## src/rtl/spike_window_decoder.sv

```systemverilog
`default_nettype none
// ============================================================================
// Module      : spike_window_decoder
// Description : Rate-code read-out for the WTA spike network. Counts spikes
//               per channel over a programmable window, snapshots the counts
//               and runs a sequential argmax while the next window counts.
// Revision    : 1.0 - initial release
// ============================================================================
module spike_window_decoder #(
    parameter int N_CH  = 4,
    parameter int CNT_W = 8,
    parameter int IDX_W = 2
) (
    input  logic                clk,
    input  logic                rst_n,
    input  logic                en,
    input  logic [N_CH-1:0]     spikes,
    input  logic [7:0]          win_len,
    output logic [IDX_W-1:0]    winner,
    output logic [CNT_W-1:0]    win_count,
    output logic                tie,
    output logic                silent,
    output logic                valid,
    output logic                busy
);

    // Shortest legal window: the argmax (N_CH cycles) must finish before
    // the next snapshot overwrites the compare source.
    localparam logic [7:0]       MIN_LEN = 8'(2 * N_CH);
    localparam logic [CNT_W-1:0] CNT_MAX = {CNT_W{1'b1}};
    localparam logic [IDX_W-1:0] LAST_CH = IDX_W'(N_CH - 1);

    localparam logic [0:0] S_IDLE  = 1'b0;
    localparam logic [0:0] S_COUNT = 1'b1;
    localparam logic [0:0] C_IDLE  = 1'b0;
    localparam logic [0:0] C_CMP   = 1'b1;

    // Counting side
    logic [0:0]                 state_q, state_d;
    logic [7:0]                 len_q, len_d;
    logic [7:0]                 wcnt_q, wcnt_d;
    logic [N_CH-1:0][CNT_W-1:0] cnt_q, cnt_d;
    logic [N_CH-1:0][CNT_W-1:0] snap_q, snap_d;
    logic [N_CH-1:0][CNT_W-1:0] sum_w;
    logic [7:0]                 clamp_w;
    logic [7:0]                 len_w;
    logic                       start_w;

    // Compare side
    logic [0:0]                 cstate_q, cstate_d;
    logic [IDX_W-1:0]           k_q, k_d;
    logic [CNT_W-1:0]           max_q, max_d;
    logic [IDX_W-1:0]           idx_q, idx_d;
    logic                       rtie_q, rtie_d;
    logic [CNT_W-1:0]           cur_w;
    logic [CNT_W-1:0]           nmax_w;
    logic [IDX_W-1:0]           nidx_w;
    logic                       ntie_w;

    // Result registers
    logic [IDX_W-1:0]           winner_q, winner_d;
    logic [CNT_W-1:0]           wcount_q, wcount_d;
    logic                       tie_q, tie_d;
    logic                       silent_q, silent_d;
    logic                       valid_q, valid_d;

    assign winner    = winner_q;
    assign win_count = wcount_q;
    assign tie       = tie_q;
    assign silent    = silent_q;
    assign valid     = valid_q;
    assign busy      = (state_q == S_COUNT);

    // Saturating per-channel increment for this cycle's spikes
    always_comb begin
        sum_w = cnt_q;
        for (int i = 0; i < N_CH; i++) begin
            if (cnt_q[i] != CNT_MAX) begin
                sum_w[i] = cnt_q[i] + CNT_W'(spikes[i]);
            end
        end
    end

    // Window length: clamped, and only taken from win_len on the first
    // cycle of a window (window counter at zero), latched otherwise
    always_comb begin
        clamp_w = (win_len < MIN_LEN) ? MIN_LEN : win_len;
        len_w   = (wcnt_q == 8'd0) ? clamp_w : len_q;
    end

    // Window counter FSM: IDLE counts its first enabled cycle as window
    // cycle 0; the last cycle snapshots and rolls straight into a new window
    always_comb begin
        state_d = state_q;
        len_d   = len_q;
        wcnt_d  = wcnt_q;
        cnt_d   = cnt_q;
        snap_d  = snap_q;
        start_w = 1'b0;
        if (!en) begin
            state_d = S_IDLE;
            wcnt_d  = 8'd0;
            cnt_d   = '0;
        end else begin
            state_d = S_COUNT;
            len_d   = len_w;
            if (wcnt_q == len_w - 8'd1) begin
                snap_d  = sum_w;
                cnt_d   = '0;
                wcnt_d  = 8'd0;
                start_w = 1'b1;
            end else begin
                cnt_d   = sum_w;
                wcnt_d  = wcnt_q + 8'd1;
            end
        end
    end

    // Counting-side state registers
    always_ff @(posedge clk or negedge rst_n) begin
        if (!rst_n) begin
            state_q <= S_IDLE;
            len_q   <= MIN_LEN;
            wcnt_q  <= 8'd0;
            cnt_q   <= '0;
            snap_q  <= '0;
        end else begin
            state_q <= state_d;
            len_q   <= len_d;
            wcnt_q  <= wcnt_d;
            cnt_q   <= cnt_d;
            snap_q  <= snap_d;
        end
    end

    // One argmax step on snapshot channel k: strictly greater replaces the
    // running max (lowest index wins ties), equal nonzero flags a tie
    always_comb begin
        cur_w  = snap_q[k_q];
        nmax_w = max_q;
        nidx_w = idx_q;
        ntie_w = rtie_q;
        if (cur_w > max_q) begin
            nmax_w = cur_w;
            nidx_w = k_q;
            ntie_w = 1'b0;
        end else if ((cur_w == max_q) && (max_q != '0)) begin
            ntie_w = 1'b1;
        end
    end

    // Compare engine FSM: N_CH compare cycles, then a one-cycle result strobe
    always_comb begin
        cstate_d = cstate_q;
        k_d      = k_q;
        max_d    = max_q;
        idx_d    = idx_q;
        rtie_d   = rtie_q;
        winner_d = winner_q;
        wcount_d = wcount_q;
        tie_d    = tie_q;
        silent_d = silent_q;
        valid_d  = 1'b0;
        case (cstate_q)
            C_IDLE: begin
                if (start_w) begin
                    cstate_d = C_CMP;
                    k_d      = '0;
                    max_d    = '0;
                    idx_d    = '0;
                    rtie_d   = 1'b0;
                end
            end
            C_CMP: begin
                max_d  = nmax_w;
                idx_d  = nidx_w;
                rtie_d = ntie_w;
                if (k_q == LAST_CH) begin
                    cstate_d = C_IDLE;
                    valid_d  = 1'b1;
                    silent_d = (nmax_w == '0);
                    winner_d = (nmax_w == '0) ? '0 : nidx_w;
                    wcount_d = nmax_w;
                    tie_d    = (nmax_w == '0) ? 1'b0 : ntie_w;
                end else begin
                    k_d = k_q + IDX_W'(1);
                end
            end
            default: cstate_d = C_IDLE;
        endcase
    end

    // Compare-side and result registers
    always_ff @(posedge clk or negedge rst_n) begin
        if (!rst_n) begin
            cstate_q <= C_IDLE;
            k_q      <= '0;
            max_q    <= '0;
            idx_q    <= '0;
            rtie_q   <= 1'b0;
            winner_q <= '0;
            wcount_q <= '0;
            tie_q    <= 1'b0;
            silent_q <= 1'b0;
            valid_q  <= 1'b0;
        end else begin
            cstate_q <= cstate_d;
            k_q      <= k_d;
            max_q    <= max_d;
            idx_q    <= idx_d;
            rtie_q   <= rtie_d;
            winner_q <= winner_d;
            wcount_q <= wcount_d;
            tie_q    <= tie_d;
            silent_q <= silent_d;
            valid_q  <= valid_d;
        end
    end

endmodule
`default_nettype wire

```

## config.mk

```make
export PLATFORM = ihp-sg13g2
export DESIGN_NAME = spike_window_decoder
export DESIGN_NICKNAME = d
export VERILOG_FILES = /design/src/rtl/spike_window_decoder.sv
export SDC_FILE = /design/constraint.sdc
export NUM_CORES = 1
export LEC_CHECK = 0
export ABC_AREA = 1
export BUFFER_PORTS_ARGS = -buffer_cell sg13g2_buf_2
export CORE_MARGIN = 17
export CORE_UTILIZATION = 30
export CTS_BUF_LIST = sg13g2_buf_16
export CTS_CLUSTER_SIZE = 5
export DETAILED_ROUTE_END_ITERATION = 16
export GPL_TIMING_DRIVEN = 1
export SLEW_MARGIN = 20
export SYNTH_ARGS = -nofsm -noshare
export SYNTH_HDL_FRONTEND = slang
export SYNTH_SLANG_ARGS = --single-unit
export TNS_END_PERCENT = 1
```

## constraint.sdc

```tcl
create_clock -name clk -period 2.3 [get_ports clk]
set_input_delay 0.46 -clock clk [delete_from_list [all_inputs] [get_ports clk]]
set_output_delay 0.46 -clock clk [all_outputs]
set_load 0.02 [all_outputs]
```

[Yosys cells after proc, flatten, opt, wreduce, memory -nomap -nowiden]
Index checks and enable logic that the tools add are counted.
Word-level totals
  flip-flop bits (word level): 108
  bits of input ports: 15
  output and inout bits: 14
Operators by class
  $add $sub $neg: 7
  order comparisons: 3
  eq/ne operators: 9
  muxes and demuxes: 34
  bitwise gates (word level): 1
  reductions and logical operators: 7
Operator list (number)
  2-to-1 mux 8 bit: 11
  2-to-1 mux 32 bit: 2
  adder 8 x 1 -> 8 bit: 4
  != test 8 bit (second input constant): 4
  binary-select mux 8 bit (select 2 bit): 1
  equality test 8 bit: 2
  logical NOT 8 bit: 2
  one-hot mux 8 bit (2 select lines): 1
  2-to-1 mux 1 bit: 11
  adder 8 x 1 -> 8 bit (second input constant): 1
  greater-than comparator 8 bit: 1
  < comparator 8 x 4 -> 1 bit (second input constant): 1
  2-to-1 mux 2 bit: 4
  one-hot mux 2 bit (2 select lines): 2
  nonzero test 8 bit: 1
  subtractor 8 x 1 -> 8 bit (second input constant): 1
  AND reduction 2 bit: 3
  != test 2 bit (second input constant): 2
  one-hot mux 1 bit (2 select lines): 2
  < comparator 2 x 3 -> 1 bit (second input constant): 1
  adder 2 x 1 -> 2 bit (second input constant): 1
  equality test 2 bit (second input constant): 1
  logical AND 1 bit: 1
  inverter 1 bit: 1

[Longest topological paths before layout]
Gate-level depths: netlist of run 1.
  depth in word-level cells: 9
  mapped depth: 21
  gate-level depth less buffers: 19

[Worst setup path after synthesis of run 1]
Ideal clock, no wire load.
  kind: in2reg
  from: in win_len[4]
  to: reg snap_q[0] in the netlist's numbering
  arrival time: 1.795 ns
  path slack: 0.376 ns
  cell stages on the path: 16
  buffers on the path: 3
  cell sequence: nor2_1 nand3_1 nand2_2 nor2b_1 nor2b_1 nand4_1 nand2_1 nand2_1 nand2_1 nand2_1 nor2_2 nand3_1 buf_4 buf_16 buf_8 o21ai_1
On the way
  cells in the longest elaborated chain, start to end: 6
Ends and longest elaborated chain
  start: declaration: RTL line 18  | input logic [7:0] win_len,
  < comparator 8 x 4 -> 1 bit: RTL line 87  | clamp_w = (win_len < MIN_LEN) ? MIN_LEN : win_len;
  2-to-1 mux 8 bit (*): RTL line 87
  2-to-1 mux 8 bit (*): RTL line 88  | len_w = (wcnt_q == 8'd0) ? clamp_w : len_q;
  subtractor 8 x 1 -> 8 bit (*): RTL line 107  | if (wcnt_q == len_w - 8'd1) begin
  equality test 8 bit (*): RTL line 107
  AND reduction 2 bit (no source line) (*)
  end signal: assignment: RTL line 132  | snap_q <= snap_d;
  end: declaration: RTL line 43  | logic [N_CH-1:0][CNT_W-1:0] snap_q, snap_d;
Every way passes the cells marked *; elsewhere a longest branch is shown, timed or not.
A chain may end at the register's enable or synchronous reset.

[Final worst setup path of run 1]
  from: reg wcnt_q[0]
  to: reg snap_q[5] in the netlist's numbering
On the way
  cells in the longest elaborated chain, start to end: 5
Ends and longest elaborated chain
  start: declaration: RTL line 41  | logic [7:0] wcnt_q, wcnt_d;
  start signal: assignment: RTL line 130  | wcnt_q <= wcnt_d;
  logical NOT 8 bit: RTL line 88
  2-to-1 mux 8 bit: RTL line 88
  subtractor 8 x 1 -> 8 bit: RTL line 107
  equality test 8 bit (*): RTL line 107
  AND reduction 2 bit (no source line) (*)
Marked as above.

==> key figures, run 1 <==
CTS
  • Clock latency at the later pin of the worst-skew pair: 0.23 ns
  • Clock Sinks: 108
  • Clk pin slew, worst setup/hold paths: 0.03 ns
  • Total CTS buffers: 17
  • CTS Hold Bufs: 0
  • Clock root cell: buf_16
  • Max Root-Sink Buffers: 2
  • TritonCTS clock tree: built
  • H-tree depth: 4

Power and ir drop
  • Overall power: 4.71 mW
  • Peak supply drop: 5.96 mV
  • Cell Pwr Density: 411 nW/µm²
  • Static Leak: 1440 nW

STA
  • Min Tclk post-route: 2.04 ns
  • Relative slew slack: 0.790
  • Number of max-fanout violations in the final report: 1
  • Final Max Slew Viols: 0
  • RSZ-0062 raised after global routing: no
  • Final setup TNS: 0 ns
  • Period Utilization, post-route: 0.889
  • Final hold viol count: 0
  • Fmax: 0.489 GHz
  • Final Setup Violations: 0
  • Fin Clk Skew: 0.0144 ns
  • Actual slew at the worst max-slew pin: 0.527 ns

Floorplan
  • Die Wd: 220 µm
  • Core area: 33600 µm²
  • Die area: 48300 µm²
  • Initial Util: 0.308
  • I/O pins: 29
  • # rows: 48
  • Tap Cells: 0
  • Die H: 220 µm

Logic synthesis
  • Register bit total from synthesis: 108
  • Total nets after synthesis: 730
  • Synth area leader: dfrbpq_1
  • Cell count after synthesis: 715
  • Warnings, synthesis: 1
  • Top cells by area, synth: dfrbpq_1 (51%), nand2_1 (10%), nor2_1 (7.6%)
  • Top_reg_cell synth: dfrbpq_1
  • Sequential-to-total area share from yosys stat: 0.511
  • Post-synth top area share: 0.511
  • Average size of a mapped cell: 14.5 µm²
  • Post-synth cell types: 29
  • Synth Cell Area: 10400 µm²

Route
  • Post-Route WL: 16300 µm
  • WL Metal2: 8950 µm
  • Number of routed nets with antenna violations: 0
  • Initial DRC Count: 149
  • Metal4 wire length: 145 µm
  • WL/cell: 20.5 µm
  • Vias post-DR: 4514
  • Via/cell ratio: 5.66
  • TritonRoute pass-1 iters: 4
  • DR WL Metal3: 7230 µm
  • Post-route DRC: 0

Worst setup path
  • Crit path max fanout: 8
  • Crit path cell chain: nor2_2 > nand2_2 > nor2_2 > buf_2 > nand2_2 > o21ai_1 > nand4_1 > buf_1 > nand2_1 > nand2_1 > nand2_1 > nand2_1 > nor2_2 > nand3_1 > buf_2 > buf_1 > o21ai_1
  • Reg2reg setup slack: 0.26 ns
  • Critical path startpoint category: flop
  • Top cell by count, worst path: nand2_1
  • Critical path class: reg -> reg
  • Worst path slowest cell: dfrbpq_1
  • Crit. End Element: flop
  • Data required, critical path: 2.38 ns
  • WP data arrival: 2.13 ns
  • CP max stage delay: 0.21 ns

Cells and area
  • FILL cells: 2198
  • Ant. Diodes: 0
  • Final nets: 810
  • Finished Core Util: 0.341
  • Fraction of final layout cells sized beyond drive strength 1: 0.100
  • P&R area growth vs syn: 10.5%
  • Final Cell Area: 11500 µm²

Global routing
  • GRT Residual Overflow: 0
  • Largest net degree at the start of global routing: 17
  • Vias in the first global route: 4614
  • First-pass GRT wire length: 26800 µm
  • Initial antenna violation count: 0
  • Total track usage: 0.0467

Run status
  • Failing checks: max-fanout violations
  • Status: finished, violations left

Place
  • Post-DP Area: 10600 µm²
  • Port Buffers: 28
  • Hpwl dp: 12600 µm
  • Placer Congestion: 0.436

Run
  • Max Cap Viol: 0

Worst hold path
  • Worst Hold Class: reg -> reg
power by group:
group	internal [mW]	switching, mW	total, mW
combinational	0.154	0.252	0.406
sequential	2.65	0.0580	2.70
clock	1.07	0.527	1.60
total	3.87	0.836	4.71
routing by layer:
layer	GRT usage	part of all wire	up-vias
Metal1	-	-	2525
Metal2	0.115	0.55	1965
Metal3	0.0759	0.44	24
Metal4	0	0.0089	0
Metal5	0	0	-
final timing paths:
kind / cells past startpoint / from / end
max in group asynchronous: 4 / rst_n / cnt_q[20]
setup reg to reg: 17 / wcnt_q[0] / snap_q[5]
setup / recovery: 17 / wcnt_q[0] / snap_q[5]
hold / removal: 2 / snap_q[27] / snap_q[27]
min in group asynchronous: 1 / rst_n / cnt_q[0]
hold reg to reg: 2 / snap_q[27] / snap_q[27]
sequential cells by signal (all words and copies together) (netlist names):
signal,flops
len_q,8
snap_q,32
cstate_q,1
max_q,8
winner,2
wcnt_q,8
silent,1
k_q,2
idx_q,2
tie,1
win_count,8
valid,1
cnt_q,32
rtie_q,1
busy,1
stage by stage:
step	std cells	setup WS, ns	hold WS (ns)
after global routing	797	0.00170	0.300
after detailed placement	771	0.0429	0.280
after global placement	771	0.133	0.280
final	797	0.256	0.285
after floorplan	715	0.376	0.265
after CTS	792	0.198	0.288
layout make-up:
class | count | area (µm²) | area share
Sequential cell | 108 | 5290 | 0.462
Timing Repair Buffer | 83 | 684 | 0.0597
Inverter | 79 | 437 | 0.0382
Clock inverter | 4 | 21.8 | 0.00190
Multi-Input combinational cell | 506 | 4250 | 0.371
Clock buffer | 17 | 771 | 0.0673
critical path, delay by kind of cell (launching register included):
family,cells,cell delay (ns)
AND/OR/NAND/NOR,11,0.90
buffers and inverters,4,0.54
AO/OA/AOI/OAI,2,0.28
flip-flops,1,0.21
logic make-up (layout without fill, tap and decap cells):
group,Yosys count,count (layout),synth area share
buffers and inverters,101,183,0.0793
XOR/XNOR,7,7,0.00981
AND/OR/NAND/NOR,390,390,0.303
flip-flops,108,108,0.511
AO/OA/AOI/OAI,109,109,0.0977
synthesized netlist by cell type (7+ instances only):
library cell / instances
nand3_1: 48
o21ai_1: 53
nand2b_1: 31
nor2b_1: 11
xnor2_1: 7
nor2_1: 109
inv_1: 77
nor2_2: 7
nand2_1: 148
nor3_1: 10
a21oi_1: 47
dfrbpq_1: 108
nand2_2: 11
cells in the final DEF, fill, tap and decap left out, drive strengths merged:
cell / Yosys / routed
nand3b: 1 / 1
nor2b: 11 / 11
xnor2: 7 / 7
nor4: 5 / 5
and2: 3 / 3
nand2b: 31 / 31
nor3: 11 / 11
nand2: 159 / 159
nand3: 48 / 48
a22oi: 5 / 5
nand4: 2 / 2
o21ai: 53 / 53
dfrbpq: 108 / 108
or2: 1 / 1
buf: 22 / 100
inv: 79 / 83
a21oi: 47 / 47
a21o: 4 / 4
and3: 2 / 2
nor2: 116 / 116
what timing repair did:
action / 4_1_cts / 5_1_grt
setup endpoints to repair: 0 / 49
resized for setup: 0 / 3
setup buffers: 0 / 5
(Power assumes the default switching activity.)
==> inputs of run 2 (changes only) <==
--- a/config.mk
+++ b/config.mk
@@ -9,7 +9,6 @@
 export BUFFER_PORTS_ARGS = -buffer_cell sg13g2_buf_2
 export CORE_MARGIN = 17
 export CORE_UTILIZATION = 30
-export CTS_BUF_LIST = sg13g2_buf_16
 export CTS_CLUSTER_SIZE = 5
 export DETAILED_ROUTE_END_ITERATION = 16
 export GPL_TIMING_DRIVEN = 1
==> constraint.sdc (replaced) <==
create_clock -name clk -period 2.5 [get_ports clk]
set_input_delay 0.5 -clock clk [delete_from_list [all_inputs] [get_ports clk]]
set_output_delay 0.5 -clock clk [all_outputs]
set_load 0.02 [all_outputs]
==> key figures, run 2 (same netlist as run 1, synthesis figures left out) <==
Cells and area
  • Commonest non-fill, non-tap cell in the layout: nand2_1
  • Final nets: 807
  • Final Non-Filler Cells: 794
  • P&R area growth vs syn: 10.0%
  • FILL cells: 2166
  • Biggest regs: cnt_q (32), snap_q (32)
  • Final Cell Area: 11400 µm²
  • Ant. Diodes: 0
  • Fraction of final layout cells sized beyond drive strength 1: 0.0882
  • Highest-count cells in the layout ignoring fill and taps: nand2_1 (148), nor2_1 (109), dfrbpq_1 (108), inv_1 (81), o21ai_1 (53)

Route
  • Number of routed nets with antenna violations: 0
  • Initial DRC Count: 163
  • Metal4 wire length: 193 µm
  • Post-Route WL: 16200 µm
  • WL Metal2: 8790 µm
  • WL/cell: 20.4 µm
  • TritonRoute pass-1 iters: 4
  • DR WL Metal3: 7180 µm
  • Post-route DRC: 0
  • Vias post-DR: 4524
  • Via/cell ratio: 5.70

Global routing
  • Largest net degree at the start of global routing: 17
  • Total track usage: 0.0461
  • Initial antenna violation count: 0
  • First-pass GRT wire length: 26200 µm
  • GRT Residual Overflow: 0
  • Vias in the first global route: 4488

CTS
  • Clk pin slew, worst setup/hold paths: 0.03 ns
  • Post-CTS resize count: 0
  • Clock Sinks: 108
  • CTS Hold Bufs: 0
  • Setup bufs post-CTS: 0
  • Total CTS buffers: 17
  • Max Root-Sink Buffers: 2
  • Clock root cell: buf_8
  • Clock latency at the later pin of the worst-skew pair: 0.30 ns
  • H-tree depth: 4
  • TritonCTS clock tree: built

STA
  • Final setup TNS: 0 ns
  • Final Max Slew Viols: 0
  • Min Tclk post-route: 2.18 ns
  • Number of max-fanout violations in the final report: 1
  • Relative slew slack: 0.793
  • RSZ-0062 raised after global routing: no
  • Period Utilization, post-route: 0.871
  • Fin Clk Skew: 0.00475 ns
  • Actual slew at the worst max-slew pin: 0.520 ns
  • Final hold viol count: 0
  • Fmax: 0.459 GHz
  • Final Setup Violations: 0

Worst setup path
  • Crit path max fanout: 8
  • WP data arrival: 2.35 ns
  • Reg2reg setup slack: 0.32 ns
  • Critical Path Start: wcnt_q[3]
  • CP endpoint: snap_q[29]
  • Critical path startpoint category: flop
  • Crit. End Element: flop
  • Data required, critical path: 2.68 ns
  • Reg2reg path depth: 17
  • Worst reg2reg startpoint: wcnt_q[3]
  • Worst R2R End: snap_q[29]
  • Critical path class: reg -> reg

Place
  • Placed cells: 773
  • Port Buffers: 28
  • Post-DP Area: 10600 µm²
  • Placer Congestion: 0.436
  • Hpwl dp: 12600 µm

Floorplan
  • # rows: 48
  • Core area: 33600 µm²
  • Initial Util: 0.308
  • Die area: 48300 µm²
  • I/O pins: 29
  • Tap Cells: 0
  • Die Wd: 220 µm
  • Die H: 220 µm

Power and ir drop
  • Clock group share of total power: 0.337
  • Sequential power share: 0.578
  • Pint: 3.53 mW
  • Comb power frac: 0.086
  • Peak supply drop: 5.01 mV
  • Cell Pwr Density: 377 nW/µm²
  • Static Leak: 1450 nW
  • Sw Ratio: 0.179
  • P_sw: 769 µW

Run status
  • Failing checks: max-fanout violations
  • Status: finished, violations left

Worst hold path
  • Worst Hold Class: reg -> reg

Run
  • Max Cap Viol: 0
==> run 2: changes by cell type in the layout (fill, tap and decap cells not counted), sizes merged <==
| cell | change |
|---|---|
| buf | -3 |
==> run 2: worst min path at each step <==
| stage | cells past startpoint | slack [ns] | from | end |
|---|---|---|---|---|
| 3_3_place_gp | 2 | 0.28 | snap_q[25] | snap_q[25] |
| 3_5_place_dp | 2 | 0.28 | snap_q[26] | snap_q[26] |
| 4_1_cts | 2 | 0.29 | snap_q[26] | snap_q[26] |
| 5_1_grt | 2 | 0.31 | snap_q[26] | snap_q[26] |
| 2_1_floorplan | 2 | 0.26 | snap_q[10] | snap_q[10] |
| 6_report | 2 | 0.29 | snap_q[26] | snap_q[26] |
==> run 2: worst max-delay path: stages, from the launching register on <==
cell      delay, ns
dfrbpq_1       0.21
nor2_1         0.09
nand2_2        0.06
nor2_2         0.15
buf_1          0.17
nand2b_1       0.08
o21ai_1        0.10
nand4_1        0.31
nand2_2        0.08
nand2_1        0.06
nand2b_1       0.04
nand2_1        0.07
nor2_2         0.08
nand3_1        0.14
buf_2          0.15
buf_1          0.15
nand2_1        0.07
o21ai_1        0.05
==> run 2: power groups by stage <==
| stage | logic (mW) | clock network (mW) | registers [mW] |
|---|---|---|---|
| 2_1_floorplan | 0.269 | 0 | 2.50 |
| 3_3_place_gp | 0.364 | 0 | 2.51 |
| 3_5_place_dp | 0.369 | 0 | 2.51 |
| 4_1_cts | 0.371 | 1.47 | 2.49 |
| 5_1_grt | 0.422 | 1.53 | 2.50 |
| 6_report | 0.369 | 1.45 | 2.49 |
==> run 2: layout make-up <==
| type | instances | area [µm²] | share of cell area |
|---|---|---|---|
| Clock inverter | 4 | 21.8 | 0.00191 |
| Timing Repair Buffer | 80 | 653 | 0.0573 |
| Inverter | 79 | 437 | 0.0384 |
| Sequential cell | 108 | 5290 | 0.464 |
| Clock buffer | 17 | 749 | 0.0657 |
| Multi-Input combinational cell | 506 | 4250 | 0.373 |
==> run 2: metal layers <==
layer,vias to the layer above,part of all wire,track usage
Metal5,-,0.00037,0
Metal4,2,0.012,0
Metal3,43,0.44,0.0735
Metal2,1968,0.54,0.115
Metal1,2511,-,-
==> run 2: per-stage QoR <==
stage               hold slack (ns)  utilization  setup slack (ns)  power [mW]
global route                  0.305        0.339            0.0426        4.45
finish                        0.287        0.339             0.322        4.30
CTS                           0.292        0.339             0.310        4.33
global placement              0.278        0.316             0.242        2.87
floorplan                     0.265            -             0.536        2.76
detailed placement            0.282        0.316             0.176        2.88
